**src/rtl/byte_bus_memory.sv**
```systemverilog
// Word-organised memory target on the 8-bit time-multiplexed handler bus.
// Runs a 10-phase frame counter in lockstep with the handler; reads return MSB-first.
module byte_bus_memory #(
  parameter int unsigned AW = 4
) (
  input  logic       clk,
  input  logic       rst,
  input  logic [7:0] addr_byte_i,
  input  logic [7:0] wdata_byte_i,
  output logic [7:0] rdata_byte_o,
  output logic       rdata_oe_o,
  output logic [3:0] phase_o,
  output logic       wr_pulse_o,
  output logic       rd_pulse_o,
  output logic       oob_o
);

  localparam int unsigned DW         = 32;
  localparam int unsigned DEPTH      = 2 ** AW;
  localparam logic [3:0]  LAST_PHASE = 4'd9;

  logic [DW-1:0] mem [DEPTH];
  logic [DW-1:0] addr_q;
  logic [DW-1:0] wdata_q;
  logic [23:0]   rd_shift;

  logic [AW-1:0] index_c;
  logic          oob_c;
  logic [DW-1:0] rd_word_c;
  logic          unused_addr_lsb_c;

  // Word decode from the assembled byte address; the byte offset is don't-care.
  assign index_c           = addr_q[AW+1:2];
  assign oob_c             = |addr_q[DW-1:AW+2];
  assign rd_word_c         = oob_c ? '0 : mem[index_c];
  assign unused_addr_lsb_c = ^addr_q[1:0];

  always_ff @(posedge clk) begin
    if (rst) begin
      phase_o      <= '0;
      rdata_byte_o <= '0;
      rdata_oe_o   <= 1'b0;
      wr_pulse_o   <= 1'b0;
      rd_pulse_o   <= 1'b0;
      oob_o        <= 1'b0;
      addr_q       <= '0;
      wdata_q      <= '0;
      rd_shift     <= '0;
      for (int unsigned i = 0; i < DEPTH; i++) begin
        mem[i] <= '0;
      end
    end else begin
      phase_o    <= (phase_o == LAST_PHASE) ? 4'd0 : 4'(phase_o + 4'd1);
      wr_pulse_o <= 1'b0;
      rd_pulse_o <= 1'b0;

      case (phase_o)
        4'd1: begin
          addr_q[7:0]  <= addr_byte_i;
          wdata_q[7:0] <= wdata_byte_i;
        end
        4'd2: begin
          addr_q[15:8]  <= addr_byte_i;
          wdata_q[15:8] <= wdata_byte_i;
        end
        4'd3: begin
          addr_q[23:16]  <= addr_byte_i;
          wdata_q[23:16] <= wdata_byte_i;
        end
        4'd4: begin
          addr_q[31:24]  <= addr_byte_i;
          wdata_q[31:24] <= wdata_byte_i;
        end
        // Direction byte: commit a write or launch a read.
        4'd5: begin
          if (addr_byte_i[0]) begin
            if (oob_c) begin
              oob_o <= 1'b1;
            end else begin
              mem[index_c] <= wdata_q;
              wr_pulse_o   <= 1'b1;
            end
          end else begin
            rd_pulse_o   <= 1'b1;
            rdata_oe_o   <= 1'b1;
            rdata_byte_o <= rd_word_c[31:24];
            rd_shift     <= rd_word_c[23:0];
            if (oob_c) begin
              oob_o <= 1'b1;
            end
          end
        end
        // Shift only in read frames so the pins stay quiet during writes.
        4'd6, 4'd7, 4'd8: begin
          if (rdata_oe_o) begin
            rdata_byte_o <= rd_shift[23:16];
            rd_shift     <= {rd_shift[15:0], 8'h00};
          end
        end
        4'd9: begin
          rdata_byte_o <= '0;
          rdata_oe_o   <= 1'b0;
        end
        default: ;
      endcase
    end
  end

endmodule

```
**config.mk**
```make
export PLATFORM = ihp-sg13g2
export DESIGN_NAME = byte_bus_memory
export DESIGN_NICKNAME = d
export VERILOG_FILES = /design/src/rtl/byte_bus_memory.sv
export SDC_FILE = /design/constraint.sdc
export NUM_CORES = 1
export LEC_CHECK = 0
export BUFFER_PORTS_ARGS = -buffer_cell sg13g2_buf_1
export CORE_MARGIN = 18
export CORE_UTILIZATION = 60
export CTS_CLUSTER_SIZE = 8
export DETAILED_ROUTE_END_ITERATION = 8
export PLACE_DENSITY = 0.84
export SKIP_LAST_GASP = 1
export SLEW_MARGIN = 20
export SYNTH_ARGS = -nofsm -noshare
export SYNTH_HDL_FRONTEND = slang
export SYNTH_SLANG_ARGS = --single-unit
```
**constraint.sdc**
```tcl
create_clock -name clk -period 1.85 [get_ports clk]
set_input_delay 0.0925 -clock clk [delete_from_list [all_inputs] [get_ports clk]]
set_output_delay 0.0925 -clock clk [all_outputs]
set_load 0.02 [all_outputs]
```
==> impl_metrics.toml, run 1 <==
[worst_setup_path]
reg2reg_from = "addr_q[14]"
cp.required_ns = 2.06
cp-start-kind = "flip-flop"
crit_path_end_kind = "flip-flop"
crit_start = "addr_q[14]"
worst-path-max-fanout = 8
worstReg2RegEnd = "mem[5][21]"
ff2ff_setup_slack_ns = 0.09
arrival_ns = 1.97
endpoint = "mem[5][21]"
r2r_cells = 9
path_class = "flip-flop to flip-flop"

[sta]
max_freq_mhz = 568.8
finalHoldViolCount = 0
fanout_violations = 1
holdWs_ns = 0.05923
finClkSkew_ns = 0.01103
rsz0062_at_grt = "true"
slew_violations = 0
tightest_slew_ns = 0.4172
post-route-min-period_ns = 1.758
fin_crit_sh_pct = 95.03
fin_ws_ns = 0.09199
setup_viol = 0
max_slew_margin_pct = 83.36

[cts]
cts.clk_slew.worst_paths_ns = 0.02
cts-buffers-inserted = 95
clock_latency_ns = 0.34
cts-root-buf = "buf_16"
cts.htree.levels = 4
cts.sinks = 618
cts_buffer_depth = 3
cts_tree = "built"

[yosys]
post-synth-top-count-cell = "dfrbpq_1"
synth-main-ff-cell = "dfrbpq_1"
ys_seq_area_share_pct = 51.17
synth_top_area_share_pct = 51.17
ys_ff_latch = 618
synth_top_area_cell = "dfrbpq_1"
synth_area_leaders = "dfrbpq_1 (51%), mux2_1 (12%), mux4_1 (8.2%), nor2b_1 (6.0%), nand2_1 (3.3%)"
synth_common_cells = "dfrbpq_1 (618), mux2_1 (405), nor2b_1 (391)"
syn_avg_cell_area_um2 = 21.50
yosys_warnings = 1
synthDistinctLibCells = 35
syn_area_um2 = 59170
postSynthCellCount = 2752

[layout]
final_cell_count_no_fill = 3613
syn2layout_area_growth_pct = 14.88
antennaDiodeCount = 0
final_area_um2 = 67980
fin_nets = 3630
drive_above_1_share_pct = 14.28

[drt]
finalWirelength_um = 117100
drtPass1Iterations = 7
drc_errors = 0
antenna_left = 0
wire_per_inst_um = 32.40
viasPerCell = 6.239
vias = 22540
drtIter0Drc = 1334

[status]
violations = "fanout limit"
status = "finished with violations"

[job]
maxCapViolCount = 0

[placement]
gp_congestion = 0.4931
dpl_cell_area_um2 = 63320
dpl_worst_slack_ns = 0.05817
dpl.hpwl_um = 86150
portBuffers = 33
numPlacedInstances = 3502

[die]
io-pin-count = 34
start_util_pct = 60.90
die_y_um = 350.0
core_area_um2 = 97150
die_x_um = 350.0
row_count = 82
taps = 0
die_area_um2 = 122500

[global_routing]
grt_remaining_overflow = 0
grt_pass1_vias = 23070
grt_pass1_wl_um = 177000
track_usage_pct = 12.40
grt_antenna_before_repair = 0
grt_max_degree = 17

[min_path]
hp-class = "input port to flip-flop"

[power_and_ir_drop]
irDropWorstVdd_mv = 16.40
p_leak_nw = 2317
powerDensity_nw_per_um2 = 460.4
-- area by class of cell --
class / count / area [um^2]
Fill cell: 3946 / 29180
Sequential cell: 618 / 30280
Tie cell: 618 / 4485
Inverter: 28 / 152.4
Multi-Input combinational cell: 1798 / 24320
Clock buffer: 98 / 4445
Timing Repair Buffer: 453 / 4300
-- cells by family (layout without fill, tap and decap cells) --
logic type             count (synthesis)  in the layout  synth area share [%]
AND/OR/NAND/NOR                      975            975                 14.96
XOR/XNOR                               1              1               0.02453
flip-flops                           618            618                 51.17
other                                  1            618               0.01227
AO/OA/AOI/OAI                        289            289                 5.437
multiplexers                         533            533                 20.66
buffers and inverters                335            579                 7.743
-- metrics by stage --
step | power, mW | setup TNS, ns | utilization [%]
floorplan | 19.36 | 0 | -
global placement | 19.64 | 0 | 65.18
detailed placement | 19.67 | 0 | 65.18
CTS | 31.21 | 0 | 69.91
global route | 31.84 | -0.01365 | 69.97
finish | 31.29 | 0 | 69.97
-- critical path, stage by stage, from the launching register on --
cell and delay [ns]:
dfrbpq_1 0.19, nor4_2 0.23, nand3_1 0.13, buf_2 0.12, nor2_2 0.11, buf_2 0.14
and4_1 0.18, buf_2 0.15, buf_4 0.19, mux2_1 0.18
-- worst min-delay path by stage --
stage,endpoint,cells after the start,slack (ns),startpoint
final,wdata_q[5],3,0.06,wdata_byte_i[5]
after floorplan,addr_q[10],2,0.20,addr_byte_i[2]
after CTS,wdata_q[4],3,0.01,wdata_byte_i[4]
after global placement,rd_shift[6],2,0.28,rd_shift[6]
after detailed placement,rd_shift[2],2,0.29,rd_shift[2]
after global routing,wdata_q[14],3,0.01,wdata_byte_i[6]
-- layer usage --
layer | routed length, um | global-route usage [%] | vias up | part of all wire (%)
Metal5 | 62 | 0 | - | 0.053
Metal4 | 6307 | 0.5465 | 10 | 5.4
Metal3 | 50260 | 19.13 | 774 | 43
Metal2 | 60430 | 31.17 | 10640 | 52
Metal1 | - | - | 11120 | -
-- cell usage in the layout, fill, tap and decap left out, types with 15 or more instances in the layout --
| master | Yosys | routed |
|---|---|---|
| dfrbpq_1 | 618 | 618 |
| tiehi | 1 | 618 |
| mux2_1 | 405 | 405 |
| nor2b_1 | 391 | 391 |
| buf_1 | 146 | 302 |
| nand2_1 | 272 | 272 |
| nand2_2 | 171 | 171 |
| mux4_1 | 128 | 128 |
| a21oi_1 | 127 | 127 |
| buf_16 | 36 | 99 |
| a21oi_2 | 90 | 90 |
| buf_2 | 76 | 79 |
| a22oi_1 | 48 | 48 |
| nor2_1 | 41 | 41 |
| buf_8 | 37 | 33 |
| buf_4 | 12 | 29 |
| inv_1 | 28 | 28 |
| o21ai_1 | 19 | 19 |
| and2_1 | 16 | 16 |
| and4_1 | 16 | 15 |
-- power by group --
| group | internal, mW | switching [mW] |
|---|---|---|
| registers | 18.2 | 0.0475 |
| logic | 0.564 | 0.802 |
| clock network | 7.69 | 4.00 |
-- state kept, by name (all words and copies together) (netlist names), 4 cells and up, named ones only --
register      flops
addr_q           30
mem             512
phase_o           4
rd_shift         24
rdata_byte_o      8
wdata_q          32
-- what timing repair did --
item,4_1_cts,5_1_grt
gates resized for setup,0,8
hold endpoints to repair,30,0
hold buffers,9,0
setup endpoints to repair,0,316
setup buffers,0,4
Note: power is estimated with default switching activity, not from simulation.
==> inputs of run 2 (changes only) <==
BUFFER_PORTS_ARGS = not set   (was -buffer_cell sg13g2_buf_1)
CORE_ASPECT_RATIO = 0.8   (was not set)
DONT_BUFFER_PORTS = 1   (was not set)
PLACE_DENSITY = 0.83   (was 0.84)
SKIP_LAST_GASP = not set   (was 1)
==> impl_metrics.toml, run 2 (synthesis results as in run 1) <==
[power_and_ir_drop]
powerDensity_nw_per_um2 = 464.8
total_power_mw = 31.13
p_leak_nw = 2422
irDropWorstVdd_mv = 8.676

[cts]
cts-root-buf = "buf_16"
cts_buffer_depth = 3
cts_tree = "built"
cts.clk_slew.worst_paths_ns = 0.03
cts-buffers-inserted = 95
clock_latency_ns = 0.33
cts.htree.levels = 4
cts.sinks = 618

[worst_setup_path]
ff2ff_setup_slack_ns = 0.06
cp-start-kind = "flip-flop"
path_class = "flip-flop to flip-flop"
r2r_cells = 9
reg2reg_from = "addr_q[23]"
cp.required_ns = 2.06
worstReg2RegEnd = "mem[8][29]"
crit_path_end_kind = "flip-flop"
crit_start = "addr_q[23]"
arrival_ns = 1.99
worst-path-max-fanout = 8

[die]
die_y_um = 316.9
start_util_pct = 60.37
die_area_um2 = 122700
io-pin-count = 34
taps = 0
row_count = 74
die_x_um = 387.1
core_area_um2 = 98010

[drt]
drc_errors = 0
drtPass1Iterations = 5
viasPerCell = 6.227
antenna_left = 0
finalWirelength_um = 116000
wire_per_inst_um = 33.34
vias = 21660
drtIter0Drc = 1469

[global_routing]
grt_remaining_overflow = 0
grt_max_degree = 595
grt_antenna_before_repair = 0
grt_pass1_vias = 22890
grt_pass1_wl_um = 175600
track_usage_pct = 12.08

[sta]
max_freq_mhz = 559.1
fanout_violations = 1
post-route-min-period_ns = 1.789
fin_ws_ns = 0.06146
holdWs_ns = -0.03444
finalHoldViolCount = 9
rsz0062_at_grt = "false"
slew_violations = 0
finClkSkew_ns = 0.01121
max_slew_margin_pct = 43.73
setup_viol = 0
tightest_slew_ns = 1.411
fin_tns_setup_ns = 0
fin_crit_sh_pct = 96.68

[layout]
seqCellArea_um2 = 30280
final_cell_count_no_fill = 3478
syn2layout_area_growth_pct = 13.19
fill_cells = 4070
reg_top3 = "mem x512, wdata_q x32, addr_q x30"
multi_input_area_um2 = 24310
drive_above_1_share_pct = 14.43
mostFrequentLayoutCells = "dfrbpq_1 (618), tiehi (618), mux2_1 (405)"
largest_reg_flops = 512
fin_nets = 3495
antennaDiodeCount = 0
largest_register = "mem"

[placement]
gp_congestion = 0.4802
dpl.hpwl_um = 81370
numPlacedInstances = 3354
portBuffers = 0
dpl_worst_slack_ns = 0.09993

[min_path]
min_to = "mem[1][20]"
min_path_cells = 1
hp-class = "input port to flip-flop"
hold_start = "rst"

[status]
status = "finished with violations"
violations = "hold timing, fanout limit"

[job]
maxCapViolCount = 0
## run 2: cell types whose count changed in the layout (fill, tap and decap cells not counted), sizes merged
| cell | before | now |
|---|---|---|
| dlygate4sd3 | 9 | 18 |
| buf | 542 | 398 |
## run 2: how the worst max path moves through the flow
stage	endpoint	slack (ns)	cells after the start
2_1_floorplan	mem[10][10]	0.45	9
3_3_place_gp	mem[12][15]	0.16	7
3_5_place_dp	mem[8][29]	0.1	8
4_1_cts	mem[14][18]	0.05	7
5_1_grt	mem[8][29]	0.002	8
6_report	mem[8][29]	0.06	9
## run 2: layer usage
layer | GRT usage (%) | wire length (um) | up-vias
Metal3 | 20.04 | 52550 | 606
Metal4 | 0.2225 | 4235 | 9
Metal2 | 28.84 | 59110 | 10220
Metal1 | - | - | 10820
Metal5 | 0 | 70 | -
## run 2: critical path, stage by stage, from the launching register on
cell      delay (ns)
dfrbpq_1        0.19
nor4_2          0.19
nand4_1         0.15
buf_2           0.12
nor2_2          0.13
buf_1           0.13
and4_1          0.22
buf_1           0.14
buf_2           0.19
mux2_1          0.20
## run 2: cell type report
type	count	area share (%)
Clock buffer	98	6.637
Tie cell	618	6.696
Timing Repair Buffer	318	4.946
Multi-Input combinational cell	1798	36.29
Inverter	28	0.2276
Sequential cell	618	45.20
## run 2: repair_timing
item                                    CTS  global route
endpoints found under the hold margin    80             0
endpoints found under the setup margin    0           131
hold buffers                             18             0
gates resized for setup                   0             4
setup buffers                             0             5
## run 2: through the flow
stage	cell area [um^2]	utilization, %
final	66980	68.34
after CTS	66910	68.26
after global routing	66980	68.34
after detailed placement	62170	63.43
after global placement	62170	63.43
after floorplan	63650	-
## run 2: report_power, final
part	internal, mW	switching (mW)	total, mW
Combinational	0.530	0.651	1.18
Sequential	18.2	0.0663	18.3
Clock	7.69	4.01	11.7
Total	26.4	4.73	31.1
==> inputs of run 3 (changes only) <==
CORE_UTILIZATION = 35   (was 60)
CTS_CLUSTER_DIAMETER = 60   (was not set)
PLACE_DENSITY = 0.54   (was 0.83)
TNS_END_PERCENT = 50   (was not set)
==> impl_metrics.toml, run 3 (synthesis results as in run 1) <==
[cts]
cts.clk_slew.worst_paths_ns = 0.03
post_cts.repair.setup_buffers = 0
clock_latency_ns = 0.36
cts_tree = "built"
cts-root-buf = "buf_16"
cts-buffers-inserted = 107
cts.sinks = 618
cts.htree.levels = 4
cts_buffer_depth = 3

[status]
violations = "hold timing, fanout limit"
status = "finished with violations"

[worst_setup_path]
reg2reg_from = "addr_q[27]"
arrival_ns = 1.98
crit_top_cell = "buf_1"
cp.required_ns = 2.08
r2r_cells = 8
worstReg2RegEnd = "mem[6][19]"
worst-path-max-fanout = 8
crit_family = "simple AND/OR/NAND/NOR gates"
path_class = "flip-flop to flip-flop"
ff2ff_setup_slack_ns = 0.09
crit_chain = "nor4_2, nand4_1, nor2_2, buf_1, and4_1, buf_2, buf_1, mux2_1"
crit_start = "addr_q[27]"
critPathBufInv = 3
cp-start-kind = "flip-flop"
crit_path_end_kind = "flip-flop"
critPathSlowestCell = "nand4_1"
slowest_delay_ns = 0.23

[layout]
drive_above_1_share_pct = 15.70
mostFrequentLayoutCells = "dfrbpq_1 (618), tiehi (618), mux2_1 (405)"
final_util_pct = 40.80
antennaDiodeCount = 0
largest_reg_flops = 512
fin_nets = 3539
syn2layout_area_growth_pct = 16.14
final_cell_count_no_fill = 3573
reg_top3 = "mem x512, wdata_q x32, addr_q x30"
largest_register = "mem"

[min_path]
hp-class = "input port to flip-flop"
min_to = "rdata_byte_o[5]"
hold_start = "rst"
min_path_cells = 3

[power_and_ir_drop]
switchingPower_mw = 5.492
total_power_mw = 33.72
p_int_mw = 28.22
p_leak_nw = 6631
pwr-share-seq_pct = 54.1
p_comb_share_pct = 4.0
irDropWorstVdd_mv = 20.21
clockPowerShare_pct = 42.0
powerDensity_nw_per_um2 = 490.7
swShare_pct = 16.29

[die]
die_y_um = 403.8
die_area_um2 = 200100
io-pin-count = 34
taps = 0
core_area_um2 = 168400
die_x_um = 495.7
row_count = 97
start_util_pct = 35.13

[drt]
wl_metal2_um = 58380
drtIter0Drc = 764
drtPass1Iterations = 5
wire_per_inst_um = 34.94
viasPerCell = 5.791
wl_metal4_um = 749
vias = 20690
drc_errors = 0
finalWirelength_um = 124900
antenna_left = 0
metal3WireLength_um = 65720

[sta]
setup_viol = 0
finClkSkew_ns = 0.01033
rsz0062_at_grt = "true"
holdWs_ns = -0.06107
tightest_slew_ns = 1.373
fanout_violations = 4
max_slew_margin_pct = 45.26
finalHoldViolCount = 16
fin_crit_sh_pct = 94.89
slew_violations = 0
max_freq_mhz = 569.6
post-route-min-period_ns = 1.755
fin_ws_ns = 0.09452

[global_routing]
grt_remaining_overflow = 0
grt_max_degree = 561
grt_antenna_before_repair = 0
grt_pass1_vias = 22730
grt_pass1_wl_um = 180300
track_usage_pct = 7.931

[placement]
portBuffers = 0
dpl_worst_slack_ns = 0.07078
dpl.hpwl_um = 86240
numPlacedInstances = 3375
gp_congestion = 0.4668

[job]
maxCapViolCount = 0
==> run 3: cell count changes in the layout (fill, tap and decap cells not counted) <==
cell           delta
buf_1            +11
buf_16           +19
buf_2             +2
buf_4             +5
buf_8            +14
dlygate4sd3_1     +8
inv_1            +18
inv_2            +14
inv_4             +4
nor3_1            -1
nor3_2            +1
==> run 3: how the worst max path moves through the flow <==
stage	endpoint	slack, ns	depth (start not counted)
after floorplan	mem[10][10]	0.45	9
after global placement	rd_shift[9]	0.05	9
after detailed placement	rd_shift[11]	0.07	9
after CTS	rd_shift[11]	0.05	9
after global routing	mem[6][19]	-0.0005	8
final	mem[6][19]	0.09	8
==> run 3: area by class of cell <==
type / count / area (um^2)
fill: 10050 / 99710
sequential: 618 / 30280
multi-input combinational: 1798 / 24310
clock buffer: 125 / 5452
tie: 618 / 4485
timing repair buffer: 350 / 3799
clock inverter: 36 / 243.1
inverter: 28 / 152.4
==> run 3: what timing repair did <==
item                                   CTS  global route
hold buffers                            21             6
endpoints found under the hold margin   98           109
resized for setup                        0             4
setup endpoints to repair                0            15
==> run 3: stage by stage <==
stage / cell area [um^2] / setup TNS (ns) / hold slack, ns
after floorplan: 63650 / 0 / 0.1983
after global placement: 62430 / 0 / 0.2024
after detailed placement: 62430 / 0 / 0.2076
after CTS: 68470 / 0 / 0.002168
after global routing: 68720 / -0.0005127 / -0.1041
final: 68720 / 0 / -0.06107
==> run 3: power by group through the flow <==
| stage | Sequential (mW) | Clock (mW) | Combinational (mW) |
|---|---|---|---|
| 4_1_cts | 18.2 | 14.2 | 1.18 |
| 3_3_place_gp | 18.4 | 0 | 1.12 |
| 3_5_place_dp | 18.4 | 0 | 1.12 |
| 2_1_floorplan | 18.3 | 0 | 1.01 |
| 6_report | 18.2 | 14.1 | 1.33 |
| 5_1_grt | 18.2 | 14.8 | 1.44 |
==> run 3: routing by layer <==
metal | share of wire (%) | track usage [%] | vias up
Metal1 | - | - | 10970
Metal2 | 47 | 16.22 | 9596
Metal3 | 53 | 15.44 | 120
Metal4 | 0.60 | 0.04290 | 2
Metal5 | 0.0016 | 0 | -
==> run 3: worst register-to-register path: stages, from the launching register on <==
cell and delay (ns):
dfrbpq_1 0.19, nor4_2 0.17, nand4_1 0.23, nor2_2 0.11, buf_1 0.16, and4_1 0.20
buf_2 0.19, buf_1 0.19, mux2_1 0.19
